### config.mk
export PLATFORM = asap7
export DESIGN_NAME = ifetch_unit
export DESIGN_NICKNAME = d
export VERILOG_FILES = /design/src/rtl/ifetch_unit_pkg.sv /design/src/rtl/ifetch_buffer.sv /design/src/rtl/ifetch_unit.sv
export SDC_FILE = /design/constraint.sdc
export NUM_CORES = 1
export LEC_CHECK = 0
export BUFFER_PORTS_ARGS = -buffer_cell BUFx4_ASAP7_75t_R
export CORE_AREA = 1 1 16.6 16.8
export CORNER = BC
export DETAILED_ROUTE_END_ITERATION = 8
export DIE_AREA = 0 0 17.6 17.8
export PLACE_DENSITY = 0.76
export RECOVER_POWER = 25
export SETUP_SLACK_MARGIN = 2.0
export SLEW_MARGIN = 20
export SYNTH_ARGS = -nofsm -noshare
export SYNTH_HDL_FRONTEND = slang
export SYNTH_HIERARCHICAL = 1
export SYNTH_MINIMUM_KEEP_SIZE = 0
export SYNTH_SLANG_ARGS = --single-unit
### constraint.sdc
# times in ps, capacitances in fF
create_clock -name clk -period 240 [get_ports clk]
set_input_delay 36 -clock clk [delete_from_list [all_inputs] [get_ports clk]]
set_output_delay 36 -clock clk [all_outputs]
set_load 10 [all_outputs]
### src/rtl/ifetch_unit_pkg.sv
// Shared CPU configuration for the instruction-fetch stage: widths, the NOP word,
// FSM state encoding and the buffered-instruction record.
package ifetch_unit_pkg;

    localparam int CPU_XLEN = 32;
    localparam logic [31:0] CPU_NOP_INSTR = 32'h00000013;

    typedef enum logic [1:0] {
        IDLE = 2'd0,
        REQ  = 2'd1,
        WAIT = 2'd2
    } ifetch_state_e;

    typedef struct packed {
        logic                fault;
        logic [CPU_XLEN-1:0] pc;
        logic [31:0]         instr;
    } ifetch_entry_t;

endpackage

### src/rtl/ifetch_buffer.sv
// Small FIFO of fetched instructions. Flush empties it, and a push in the same
// cycle as a flush lands as the sole surviving entry.
module ifetch_buffer
    import ifetch_unit_pkg::*;
#(
    parameter  int DEPTH = 2,
    localparam int PW    = $clog2(DEPTH),
    localparam int CW    = PW + 1
) (
    input  logic          clk,
    input  logic          rst_n,
    input  logic          flush,
    input  logic          push,
    input  ifetch_entry_t push_entry,
    input  logic          pop,
    output ifetch_entry_t head,
    output logic          valid,
    output logic [CW-1:0] count
);

    ifetch_entry_t mem_r [DEPTH];
    logic [PW-1:0] wr_ptr_r;
    logic [PW-1:0] rd_ptr_r;
    logic [CW-1:0] count_r;
    logic          pop_ok_s;
    logic          push_ok_s;
    logic [PW-1:0] wr_addr_s;

    // Qualify push/pop; a pop during a flush is discarded.
    always_comb begin
        pop_ok_s  = 1'b0;
        push_ok_s = 1'b0;
        wr_addr_s = wr_ptr_r;
        if (flush) begin
            push_ok_s = push;
            wr_addr_s = '0;
        end else begin
            pop_ok_s  = pop && (count_r != '0);
            push_ok_s = push && ((count_r < CW'(DEPTH)) || pop_ok_s);
        end
    end

    // Entry storage; contents are only observed through the count-qualified head.
    always_ff @(posedge clk) begin
        if (push_ok_s) begin
            mem_r[wr_addr_s] <= push_entry;
        end
    end

    // Pointer and occupancy bookkeeping.
    always_ff @(posedge clk) begin
        if (!rst_n) begin
            wr_ptr_r <= '0;
            rd_ptr_r <= '0;
            count_r  <= '0;
        end else if (flush) begin
            rd_ptr_r <= '0;
            wr_ptr_r <= push_ok_s ? PW'(1) : '0;
            count_r  <= push_ok_s ? CW'(1) : '0;
        end else begin
            if (push_ok_s) begin
                wr_ptr_r <= wr_ptr_r + PW'(1);
            end
            if (pop_ok_s) begin
                rd_ptr_r <= rd_ptr_r + PW'(1);
            end
            if (push_ok_s && !pop_ok_s) begin
                count_r <= count_r + CW'(1);
            end else if (pop_ok_s && !push_ok_s) begin
                count_r <= count_r - CW'(1);
            end
        end
    end

    assign valid = (count_r != '0);
    assign count = count_r;
    assign head  = valid ? mem_r[rd_ptr_r] : '0;

endmodule

### src/rtl/ifetch_unit.sv
// Instruction-fetch stage: takes PCs from the PC generator, reads instruction memory
// one request at a time, and buffers on-path words for the consumer.
module ifetch_unit
    import ifetch_unit_pkg::*;
#(
    parameter int          XLEN      = CPU_XLEN,
    parameter int          BUF_DEPTH = 2,
    parameter logic [31:0] NOP_INSTR = CPU_NOP_INSTR
) (
    input  logic            clk,
    input  logic            rst_n,
    input  logic            pc_valid_i,
    input  logic [XLEN-1:0] pc_i,
    output logic            pc_ready_o,
    input  logic            redirect_i,
    output logic            imem_req_o,
    output logic [XLEN-1:0] imem_addr_o,
    input  logic            imem_gnt_i,
    input  logic            imem_rvalid_i,
    input  logic [31:0]     imem_rdata_i,
    output logic            instr_valid_o,
    output logic [31:0]     instr_o,
    output logic [XLEN-1:0] instr_pc_o,
    output logic            instr_fault_o,
    input  logic            instr_ready_i
);

    localparam int CW = $clog2(BUF_DEPTH) + 1;

    ifetch_state_e state_r;
    ifetch_state_e state_next_s;
    logic [XLEN-1:0] addr_r;
    logic [XLEN-1:0] addr_next_s;
    logic            drop_r;
    logic            drop_next_s;
    logic            pc_ready_s;
    logic            push_s;
    ifetch_entry_t   push_entry_s;
    ifetch_entry_t   head_s;
    logic            buf_valid_s;
    logic [CW-1:0]   buf_count_s;

    // Next-state, address latch, drop flag and buffer push decisions.
    always_comb begin
        state_next_s = state_r;
        addr_next_s  = addr_r;
        drop_next_s  = drop_r;
        pc_ready_s   = 1'b0;
        push_s       = 1'b0;
        push_entry_s = '0;
        case (state_r)
            IDLE: begin
                drop_next_s = 1'b0;
                // A redirect frees every slot, so the new on-path PC may enter even when full.
                pc_ready_s = rst_n && ((buf_count_s < CW'(BUF_DEPTH)) || redirect_i);
                if (pc_valid_i && pc_ready_s) begin
                    if (pc_i[1:0] != 2'b00) begin
                        push_s             = 1'b1;
                        push_entry_s.fault = 1'b1;
                        push_entry_s.pc    = pc_i;
                        push_entry_s.instr = NOP_INSTR;
                    end else begin
                        addr_next_s  = pc_i;
                        state_next_s = REQ;
                    end
                end else begin
                    state_next_s = IDLE;
                end
            end
            REQ: begin
                if (redirect_i) begin
                    drop_next_s = 1'b1;
                end else begin
                    drop_next_s = drop_r;
                end
                if (imem_gnt_i) begin
                    state_next_s = WAIT;
                end else begin
                    state_next_s = REQ;
                end
            end
            WAIT: begin
                if (imem_rvalid_i) begin
                    state_next_s = IDLE;
                    drop_next_s  = 1'b0;
                    if (!drop_r && !redirect_i) begin
                        push_s             = 1'b1;
                        push_entry_s.fault = 1'b0;
                        push_entry_s.pc    = addr_r;
                        push_entry_s.instr = imem_rdata_i;
                    end else begin
                        push_s = 1'b0;
                    end
                end else if (redirect_i) begin
                    drop_next_s = 1'b1;
                end else begin
                    state_next_s = WAIT;
                end
            end
            default: begin
                state_next_s = IDLE;
                drop_next_s  = 1'b0;
            end
        endcase
    end

    // FSM, latched fetch address and drop flag.
    always_ff @(posedge clk) begin
        if (!rst_n) begin
            state_r <= IDLE;
            addr_r  <= '0;
            drop_r  <= 1'b0;
        end else begin
            state_r <= state_next_s;
            addr_r  <= addr_next_s;
            drop_r  <= drop_next_s;
        end
    end

    ifetch_buffer #(
        .DEPTH (BUF_DEPTH)
    ) u_buffer (
        .clk        (clk),
        .rst_n      (rst_n),
        .flush      (redirect_i),
        .push       (push_s),
        .push_entry (push_entry_s),
        .pop        (instr_ready_i),
        .head       (head_s),
        .valid      (buf_valid_s),
        .count      (buf_count_s)
    );

    assign pc_ready_o    = pc_ready_s;
    assign imem_req_o    = rst_n && (state_r == REQ);
    assign imem_addr_o   = imem_req_o ? addr_r : '0;
    assign instr_valid_o = buf_valid_s;
    assign instr_o       = head_s.instr;
    assign instr_pc_o    = head_s.pc;
    assign instr_fault_o = head_s.fault;

endmodule
==> flow_summary.toml, run 1 <==
[critical_path]
ordered_cell_list_for_the_critical_path = "BUFx4f > BUFx16f > NAND2x1 > OA211x2 > BUFx6f"
critical-path-max-stage-delay_ps = 51
rr_startpoint = "u_buffer/count[1]"
path_max_fanout = 19
arrival_ps = 213
worst-r2r-cell-count = 13
critical_path_required_ps = 204
reg2reg_setup_slack_ps = -8
start_kind = "register"
setup.worst_path.class = "reg -> out"
endpoint_of_the_most_critical_register_to_register_path = "u_buffer/mem_r[1][13]"
crit_path_end_kind = "output pin"
crit_path_top_delay_cell = "DFFHQNx3"

[global_route]
grt_use_m4 = 0.03187
grt_util_m3 = 0.1958
globalRouteOverflowTotal = 0
grt.m2_usage = 0.2418
grt_first_pass_wirelength_mm = 4.109
gr-max-usage-layer = "M2"
grt.total_usage = 0.1011
first_global_vias = 8232
pin_count_of_the_biggest_net_entering_global_routing = 65

[timing]
report.final.slew_viol_count = 0
layout_worst_path_cycle_share = 1.037
hold_ws_ps = 3.818
setup_viol = 145
rsz0062_at_grt = "yes"
max_clock_freq_mhz = 4020
fin_skew_ps = 4.504
tightestPinTransition_ps = 112.1
post-route-min-period_ps = 248.8
finalHoldViolCount = 0
slew-limit-headroom = 0.6498
post-route-worst-setup-slack_ps = -8.767

[pwr]
p_per_area_nw_per_um2 = 21400
internal_power_uw = 2484
irDropWorstVdd_mv = 8.107
portion_of_total_power_attributed_to_combinational_logic = 0.260
p_leak_uw = 0.1304
switch_pwr_uw = 1048
switching_share = 0.2967
seqPwrFrac = 0.468
p_clk_frac = 0.272

[logic_synthesis]
synth_xor_xnor_area_share = 0
total_of_flip_flops_plus_latches_after_synthesis = 170
synth_cells = 948
compound_gate_fraction_of_synth_area = 0.2517
synth_simple_gate_area_frac = 0.2299
combinational_family_with_the_most_area_after_synthesis = "compound AO/OA/AOI/OAI gates"
ys_seq_area_frac = 0.4165
postSynthAreaPerCell_sq_um = 0.1256
synthesized_nets = 1019
synthDistinctLibCells = 25
post_synth_fa_ha_maj_area_fraction = 0
synth.yosys.warnings = 33
mappedNetlistArea_sq_um = 119.0

[cells_and_area]
final_core_utilization = 0.6779
area_growth_pct = 38.69
nFillCells = 1165
drive_above_1_share = 0.5286
nets = 1263
antenna-diode-count = 0
layoutNonFillerInstCount = 1321

[floorplanning]
initial_core_util = 0.4887
core_area_sq_um = 243.5
dieWidth_um = 17.60
io_pins = 171
die-height_um = 17.80
floorplan.die_area_sq_um = 313.3
rows = 58

[detailed_routing]
wl_mm = 2.877
wl_per_cell_um = 2.178
drt-pass1-iter-count = 4
detail_route.vias_per_cell = 6.971
antenna_left = 0
route.vias.total = 9209
drc = 0
drt-initial-drc-count = 171

[clock_network]
cts.path.max_buffers = 2
cts.reportedPaths.clkPinSlew_ps = 15
cts_htree_levels = 4
cts_tree = "built"
tritoncts.num_buffers = 17
clock_latency_ps = 63
clkSinkCount = 170
cts_root_buf = "BUFx4"

[flow_run]
drv_cap = 0

[outcome]
violations = "setup timing"
outcome = "finished with violations"

[min_path]
type_of_the_most_critical_hold_path = "in -> reg"
worstHoldEndpoint = "addr_r[22]"
whs_path_depth = 3
start_point_of_the_worst_min_delay_path = "pc_i[22]"

[place]
post-dp-hpwl_mm = 1.589
numPortBuffers = 170
placed_cells = 1194
gp_weighted_congestion = 0.5289
-- final cells by class --
class / instances / area, sq um / area share
tap: 116 / 3.383 / 0.02049
inverter: 111 / 5.045 / 0.03056
clock buffer: 20 / 3.907 / 0.02367
sequential: 170 / 49.62 / 0.3005
clock inverter: 12 / 1.706 / 0.01033
timing repair buffer: 298 / 39.89 / 0.2416
multi-input combinational: 594 / 61.54 / 0.3728
-- per-layer routing --
layer | up-vias | share of wire | routed length [um]
M1 | 3626 | - | -
M2 | 4956 | 0.40 | 1160
M3 | 538 | 0.49 | 1400
M4 | 89 | 0.086 | 246
M5 | 0 | 0.024 | 69
M6 | 0 | 0 | 0
M7 | - | 0 | 0
-- timing repair --
item                                    4_1_cts  5_1_grt
hold endpoints to repair                     31        0
pin swaps                                     3       20
hold buffers                                 32        0
gates resized for setup                     244      114
setup buffers                                11       14
cloned                                       17       21
endpoints found under the setup margin       99      226
-- metrics by stage --
stage	setup WS [ps]	setup TNS, ps	area (sq um)	total power, uW
5_1_grt	-15.44	-1770	165.1	3617
3_5_place_dp	-5.308	-333.9	137.8	2454
2_1_floorplan	-18.54	-2097	121.0	2331
3_3_place_gp	-3.278	-108.9	137.8	2444
6_report	-8.767	-658.1	165.1	3532
4_1_cts	-7.332	-371.1	155.1	3447
-- cells by family after synthesis --
logic type             Yosys count
AND/OR/NAND/NOR                311
buffers and inverters          187
flip-flops                     170
AO/OA/AOI/OAI                  280
-- cell usage in the layout, fill, tap and decap left out, types with 3 or more instances in the layout --
master    Yosys  routed
INVx3         1       7
BUFx2        48      33
AO32x1        3       3
OA21x2       68      68
BUFx4f        0      10
OA211x2      99      99
AND3x4        1       4
BUFx16f       0       4
OR2x2        31      30
AND3x1       41      40
AO22x1       25      25
INVx6         0       4
NAND2x2       0      11
BUFx3        16      27
AO21x1       76      76
BUFx10        0      20
INVx1       109     104
DFFHQNx1    170     168
AND2x2       32      32
BUFx6f        7     126
NOR2x2        0      46
AO22x2        5       5
NAND2x1     135     124
BUFx4         0      73
BUFx12f       5      22
NOR2x1       67      21
-- power groups by stage --
stage / Clock [uW] / Combinational (uW) / Sequential, uW
global route: 999 / 953 / 1670
detailed placement: 0 / 796 / 1660
CTS: 965 / 857 / 1630
finish: 960 / 918 / 1650
floorplan: 0 / 686 / 1650
global placement: 0 / 787 / 1660
-- critical path, delay by kind of cell, from the launching register on --
family	cells	cell delay, ps
buffers and inverters	3	56
DFF	1	51
AOI/OAI and AO/OA	1	31
and+or+nand+nor	1	7
-- cells in the mapped netlist --
cell type	n	area, sq um
AO32x1	3	0.3499
AO22x2	5	0.7290
AND4x1	1	0.1021
AND5x1	1	0.1166
AOI21x1	2	0.2333
INVx3	1	0.07290
OAI21x1	2	0.2333
BUFx12f	5	1.312
NAND2x1	135	11.81
BUFx3	16	1.400
BUFx6f	7	1.021
INVx2	1	0.05832
AND3x1	41	3.587
DFFHQNx1	170	49.57
OA211x2	99	11.55
AND2x2	32	2.799
OR3x1	2	0.1750
BUFx2	48	3.499
AO21x1	76	6.648
OA21x2	68	6.940
NOR2x1	67	5.861
INVx1	109	4.768
OR2x2	31	2.712
AND3x4	1	0.2041
AO22x1	25	3.281
-- worst max path at each step --
stage / cells after the start / endpoint / slack (ps) / from
after floorplan: 14 / u_buffer/mem_r[0][10] / -19 / u_buffer/count[1]
after global placement: 11 / u_buffer/mem_r[0][46] / -3 / pc_valid_i
after detailed placement: 11 / u_buffer/mem_r[0][46] / -5 / pc_valid_i
after CTS: 5 / instr_pc_o[15] / -7 / register
after global routing: 6 / instr_pc_o[15] / -15 / u_buffer/count[1]
final: 5 / instr_pc_o[16] / -9 / register
-- registers in the layout (all words and copies together) (netlist names), named ones only --
name and flops:
drop_r 1, addr_r 32, state_r 2, u_buffer/count 2
u_buffer/wr_ptr_r 1, u_buffer/rd_ptr_r 1, u_buffer/mem_r 130
No activity file was read; power rests on OpenSTA's default activity.
==> inputs of run 2 (changes only) <==
--- a/config.mk
+++ b/config.mk
@@ -12,6 +12,7 @@
 export DIE_AREA = 0 0 17.6 17.8
 export PLACE_DENSITY = 0.76
 export RECOVER_POWER = 25
+export REMOVE_ABC_BUFFERS = 1
 export SETUP_SLACK_MARGIN = 2.0
 export SLEW_MARGIN = 20
 export SYNTH_ARGS = -nofsm -noshare
==> run 2 against run 1 <==
Clock power up 17%. Flip-flop and latch count unchanged. Clock-buffer cell count up 4. Sequential power about the same. Routed wire length down 0.66%. Non-clock buffer count up 6. The run still ends with setup timing unresolved. Critical path type unchanged. Sequential share of layout area down 0.93 points. Highest routed layer unchanged. Combinational power up 5.7%. Largest cell class unchanged. Clock skew up 0.34 ps.
==> flow_summary.toml, run 2 (synthesis results as in run 1) <==
[place]
gp_weighted_congestion = 0.5318
numPortBuffers = 170
post_dp_cell_area_sq_um = 137.4
post-dp-hpwl_mm = 1.566
pre_cts_slack_ps = -9.313

[detailed_routing]
route.vias.total = 9132
drt-pass1-iter-count = 4
detail_route.vias_per_cell = 6.892
wl_mm = 2.858
wl_per_cell_um = 2.157
drc = 0
drt-initial-drc-count = 127
antenna_left = 0

[cells_and_area]
nFillCells = 1123
most_flops_register = "u_buffer/mem_r"
design_area_sq_um = 170.3
max_reg_flops = 130
drive_above_1_share = 0.5691
area_growth_pct = 43.08
mostFrequentLayoutCells = "169 x DFFHQNx1, 130 x BUFx6f, 105 x INVx1"
top_regs = "u_buffer/mem_r x130, addr_r x32"
final_core_utilization = 0.6993
nets = 1268
antenna-diode-count = 0
leading_cell_type_in_the_layout_fill_and_taps_excluded = "DFFHQNx1"

[min_path]
whs_path_depth = 3
type_of_the_most_critical_hold_path = "in -> reg"
start_point_of_the_worst_min_delay_path = "imem_gnt_i"
worstHoldEndpoint = "state_r[1]"

[global_route]
pin_count_of_the_biggest_net_entering_global_routing = 77
first_global_vias = 8245
grt.total_usage = 0.09996
globalRouteOverflowTotal = 0
grt_first_pass_wirelength_mm = 4.056

[clock_network]
clkSinkCount = 170
cts_root_buf = "BUFx4"
tritoncts.num_buffers = 17
clock_latency_ps = 63
cts.reportedPaths.clkPinSlew_ps = 15
cts_tree = "built"
cts.path.max_buffers = 2
cts_htree_levels = 4

[floorplanning]
die-height_um = 17.80
core_area_sq_um = 243.5
rows = 58
dieWidth_um = 17.60
floorplan.die_area_sq_um = 313.3
initial_core_util = 0.4887
io_pins = 171

[critical_path]
start_kind = "register"
arrival_ps = 218
critical_path_required_ps = 204
worst-r2r-cell-count = 11
rr_startpoint = "state_r[1]"
endpoint_of_the_most_critical_register_to_register_path = "u_buffer/mem_r[1][4]"
path_max_fanout = 13
setup.worst_path.class = "reg -> out"
reg2reg_setup_slack_ps = -12
crit_path_end_kind = "output pin"

[outcome]
outcome = "finished with violations"
violations = "setup timing"

[timing]
tightestPinTransition_ps = 149.5
setup_viol = 218
fin_skew_ps = 4.848
slew-limit-headroom = 0.5328
finalHoldViolCount = 0
post-route-min-period_ps = 254.2
post-route-worst-setup-slack_ps = -14.19
report.final.slew_viol_count = 0
rsz0062_at_grt = "yes"
layout_worst_path_cycle_share = 1.059
max_clock_freq_mhz = 3934

[flow_run]
drv_cap = 0

[pwr]
p_per_area_nw_per_um2 = 22160
irDropWorstVdd_mv = 7.806
p_leak_uw = 0.1381
run 2: cell type report:
cell class | count | area (sq um) | area share
Multi-Input combinational cell | 593 | 64.14 | 0.3766
Sequential cell | 170 | 49.60 | 0.2912
Timing Repair Buffer | 304 | 41.55 | 0.2440
Clock buffer | 24 | 5.497 | 0.03227
Inverter | 111 | 4.986 | 0.02928
Tap cell | 116 | 3.383 | 0.01986
Clock inverter | 7 | 1.152 | 0.006763
run 2: routing by layer:
layer | up-vias | GRT usage | wire length [um]
M1 | 3633 | - | -
M2 | 4953 | 0.2382 | 1155
M4 | 88 | 0.03136 | 221
M7 | - | 0 | 0
M3 | 458 | 0.1932 | 1399
M5 | 0 | 0.02798 | 83
M6 | 0 | 0 | 0
run 2: power by group:
group | internal [uW] | total (uW) | switching [uW]
sequential | 1440 | 1680 | 237
clock | 676 | 1120 | 447
combinational | 586 | 970 | 384
run 2: worst max path at each step:
stage               startpoint  cells past startpoint                     to  slack, ps
global placement         rst_n                     11  u_buffer/mem_r[1][35]         -6
finish                register                      5            instr_o[31]        -14
CTS                   register                      5         instr_pc_o[11]        -13
global route          register                      5            instr_o[31]        -22
floorplan           state_r[1]                      7   u_buffer/mem_r[0][0]       -353
detailed placement       rst_n                     11  u_buffer/mem_r[1][34]         -9
run 2: stage by stage:
step	hold slack, ps	cells	TNS, ps	power (uW)
2_1_floorplan	35.46	872	-45073	2313
3_3_place_gp	41.84	1197	-238.8	2429
3_5_place_dp	42.46	1197	-520.3	2439
4_1_cts	2.487	1293	-575.7	3604
5_1_grt	0.4623	1325	-3011	3856
6_report	3.429	1325	-1605	3774
run 2: timing repair:
item,CTS,global route
setup buffers,15,10
resized for setup,252,197
hold endpoints to repair,31,0
endpoints found under the setup margin,110,230
hold buffers,32,0
pin swaps,17,22
gates cloned,18,23
run 2: worst max-delay path, cell delays in order, from the launching register on:
cell and delay [ps]:
DFFHQNx3 55, BUFx12f 20, BUFx12f 16, BUFx12f 15, OA211x2 24, BUFx6f 17
==> inputs of run 3 (changes only) <==
--- a/config.mk
+++ b/config.mk
@@ -5,12 +5,13 @@
 export SDC_FILE = /design/constraint.sdc
 export NUM_CORES = 1
 export LEC_CHECK = 0
+export ABC_AREA = 1
 export BUFFER_PORTS_ARGS = -buffer_cell BUFx4_ASAP7_75t_R
-export CORE_AREA = 1 1 16.6 16.8
+export CORE_AREA = 1 1 17.2 17.4
 export CORNER = BC
 export DETAILED_ROUTE_END_ITERATION = 8
-export DIE_AREA = 0 0 17.6 17.8
-export PLACE_DENSITY = 0.76
+export DIE_AREA = 0 0 18.2 18.4
+export PLACE_DENSITY = 0.75
 export RECOVER_POWER = 25
 export REMOVE_ABC_BUFFERS = 1
 export SETUP_SLACK_MARGIN = 2.0
==> run 3 against run 2 <==
The run still ends with setup timing unresolved. Critical path type is now reg -> reg. Combinational power shrank 4.7%. Global-route usage grew 0.40 points. Sequential power shrank 8%. Routed wire length grew 15%. Non-clock buffer count grew 13. Critical endpoint is now u_buffer/mem_r[1][43]. Final cell count grew 7.9%. Worst setup slack lost 14 ps. Via count grew 10%.
==> flow_summary.toml, run 3 <==
[outcome]
outcome = "finished with violations"
violations = "setup timing"

[detailed_routing]
wl_mm = 3.280
route.vias.total = 10060
drc = 0
antenna_left = 0
drt-pass1-iter-count = 4
drt-initial-drc-count = 166
wl_per_cell_um = 2.294
detail_route.vias_per_cell = 7.032

[logic_synthesis]
synth_cells = 1039
synthMostInstantiatedCell = "DFFHQNx1"
netlist_top_cells_count = "170 x DFFHQNx1, 143 x NOR2x1, 119 x AO21x1"
mappedNetlistArea_sq_um = 128.4
ys_seq_area_frac = 0.3861
synthDistinctLibCells = 27
postSynthAreaPerCell_sq_um = 0.1236
synth.yosys.warnings = 33
async_reset_ff_frac = 0
synth_ff_type = "DFFHQNx1"
synth.top_cells.by_area = "DFFHQNx1 39%, NOR2x1 9.7%, AO21x1 8.1%, OA211x2 5.9%, NAND2x1 5.3%"
total_of_flip_flops_plus_latches_after_synthesis = 170
synth_area_leader_cell = "DFFHQNx1"
synth_top_area_frac = 0.3861

[cells_and_area]
drive_above_1_share = 0.4710
seqCellArea_sq_um = 49.64
nFillCells = 1194
antenna-diode-count = 0
top_regs = "u_buffer/mem_r x130, addr_r x32"
area_growth_pct = 39.83
max_reg_flops = 130
multi_input_comb_area_sq_um = 71.72
mostFrequentLayoutCells = "166 x DFFHQNx1, 142 x BUFx6f, 118 x AO21x1"
most_flops_register = "u_buffer/mem_r"
leading_cell_type_in_the_layout_fill_and_taps_excluded = "DFFHQNx1"
nets = 1368

[floorplanning]
core_area_sq_um = 261.6
die-height_um = 18.40
rows = 60
initial_core_util = 0.4909
floorplan.die_area_sq_um = 334.9
io_pins = 171
dieWidth_um = 18.20

[timing]
timing.setup.tns_ps = -1277
report.final.slew_viol_count = 0
finalHoldViolCount = 0
rsz0062_at_grt = "yes"
fin_skew_ps = 5.205
hold_ws_ps = 4.859
max_clock_freq_mhz = 3722
tightestPinTransition_ps = 208.0
layout_worst_path_cycle_share = 1.119
post-route-worst-setup-slack_ps = -28.64
post-route-min-period_ps = 268.6
setup_viol = 161
slew-limit-headroom = 0.3499

[global_route]
grt_first_pass_wirelength_mm = 4.471
first_global_vias = 8742
grt.total_usage = 0.1040
pin_count_of_the_biggest_net_entering_global_routing = 65
globalRouteOverflowTotal = 0

[flow_run]
drv_cap = 0

[critical_path]
ordered_cell_list_for_the_critical_path = "BUFx3 > NOR2x2 > INVx2 > NOR2x1 > BUFx3 > AND2x2 > AO21x1 > AO21x1"
path_max_fanout = 64
critical-path-max-stage-delay_ps = 45
start_kind = "register"
crit_path_top_delay_cell = "AND2x2"
crit_path_end_kind = "register"
worst-r2r-cell-count = 8
setup.worst_path.class = "reg -> reg"
arrival_ps = 326
critical_path_required_ps = 297

[pwr]
p_per_area_nw_per_um2 = 20010
p_leak_uw = 0.1372
post-layout-total-power_uw = 3592
irDropWorstVdd_mv = 11.00

[clock_network]
cts.path.max_buffers = 2
tritoncts.num_buffers = 17
cts_root_buf = "BUFx4"
cts_tree = "built"
clock_latency_ps = 63
cts.reportedPaths.clkPinSlew_ps = 16
cts_htree_levels = 4
clkSinkCount = 170

[min_path]
whs_path_depth = 3
type_of_the_most_critical_hold_path = "in -> reg"

[place]
numPortBuffers = 170
post-dp-hpwl_mm = 1.788
gp_weighted_congestion = 0.5346
## run 3: cell types whose count changed after synthesis, sizes merged, moves of 28 or more
cell,delta
AND2,+28
AOI21,+33
OAI21,+36
NAND2,-55
OR2,-31
OA21,-67
OA211,-34
NAND3,+31
NOR2,+81
AO22,-28
AO21,+90
## run 3: area by class of cell
type                            count  share of cell area
Multi-Input combinational cell    673              0.3995
Sequential cell                   170              0.2765
Inverter                          118             0.02924
Clock buffer                       23             0.02907
Tap cell                          120             0.01949
Clock inverter                      9             0.01023
Timing Repair Buffer              317              0.2359
## run 3: through the flow
stage / area [sq um] / cells / setup slack, ps / util
after detailed placement: 146.7 / 1283 / 2.708 / 0.5610
after CTS: 164.3 / 1375 / -11.26 / 0.6282
after global routing: 179.5 / 1430 / -25.33 / 0.6863
after floorplan: 121.4 / 956 / -279.1 / -
after global placement: 146.7 / 1283 / 5.883 / 0.5610
final: 179.5 / 1430 / -28.64 / 0.6863
## run 3: cells by family (layout without fill, tap and decap cells)
family / count (synthesis) / in the layout / share of synthesized area
DFF: 170 / 170 / 0.3861
buffers and inverters: 201 / 467 / 0.09494
AOI/OAI and AO/OA: 309 / 309 / 0.2494
xor gates and xnor gates: 1 / 1 / 0.001249
and+or+nand+nor: 358 / 363 / 0.2683
## run 3: worst max-delay path: cells and delay by family (launching register included)
kind                   cells  cell delay, ps
and+or+nand+nor            3              67
buffers and inverters      3              55
DFF                        1              44
AOI/OAI and AO/OA          2              36
## run 3: per-layer routing
layer	GRT usage	wire length [um]
M2	0.2581	1318
M3	0.1991	1545
M4	0.03030	335
M5	0.02283	80
M6	0	0
M7	0	0
## run 3: what timing repair did
action                     CTS  global route
pin swaps                    8            23
hold endpoints to repair    30             0
gates resized for setup    193           233
setup endpoints to repair   98           227
hold buffers                30             0
setup buffers               13            27
gates cloned                17            31
## run 3: power breakdown
group / leakage [uW] / switching (uW) / internal [uW]
clock network: 0.00590 / 470 / 652
logic: 0.104 / 436 / 488
registers: 0.0271 / 155 / 1390
total: 0.137 / 1060 / 2530
## run 3: worst paths after layout
kind | from | endpoint | slack [ps]
worst max-delay path | state_r[1] | u_buffer/mem_r[1][43] | -29
worst min-delay path | imem_rdata_i[5] | u_buffer/mem_r[1][5] | 5
worst max register to register | state_r[1] | u_buffer/mem_r[1][43] | -29
worst min register to register | u_buffer/rd_ptr_r | register | 41
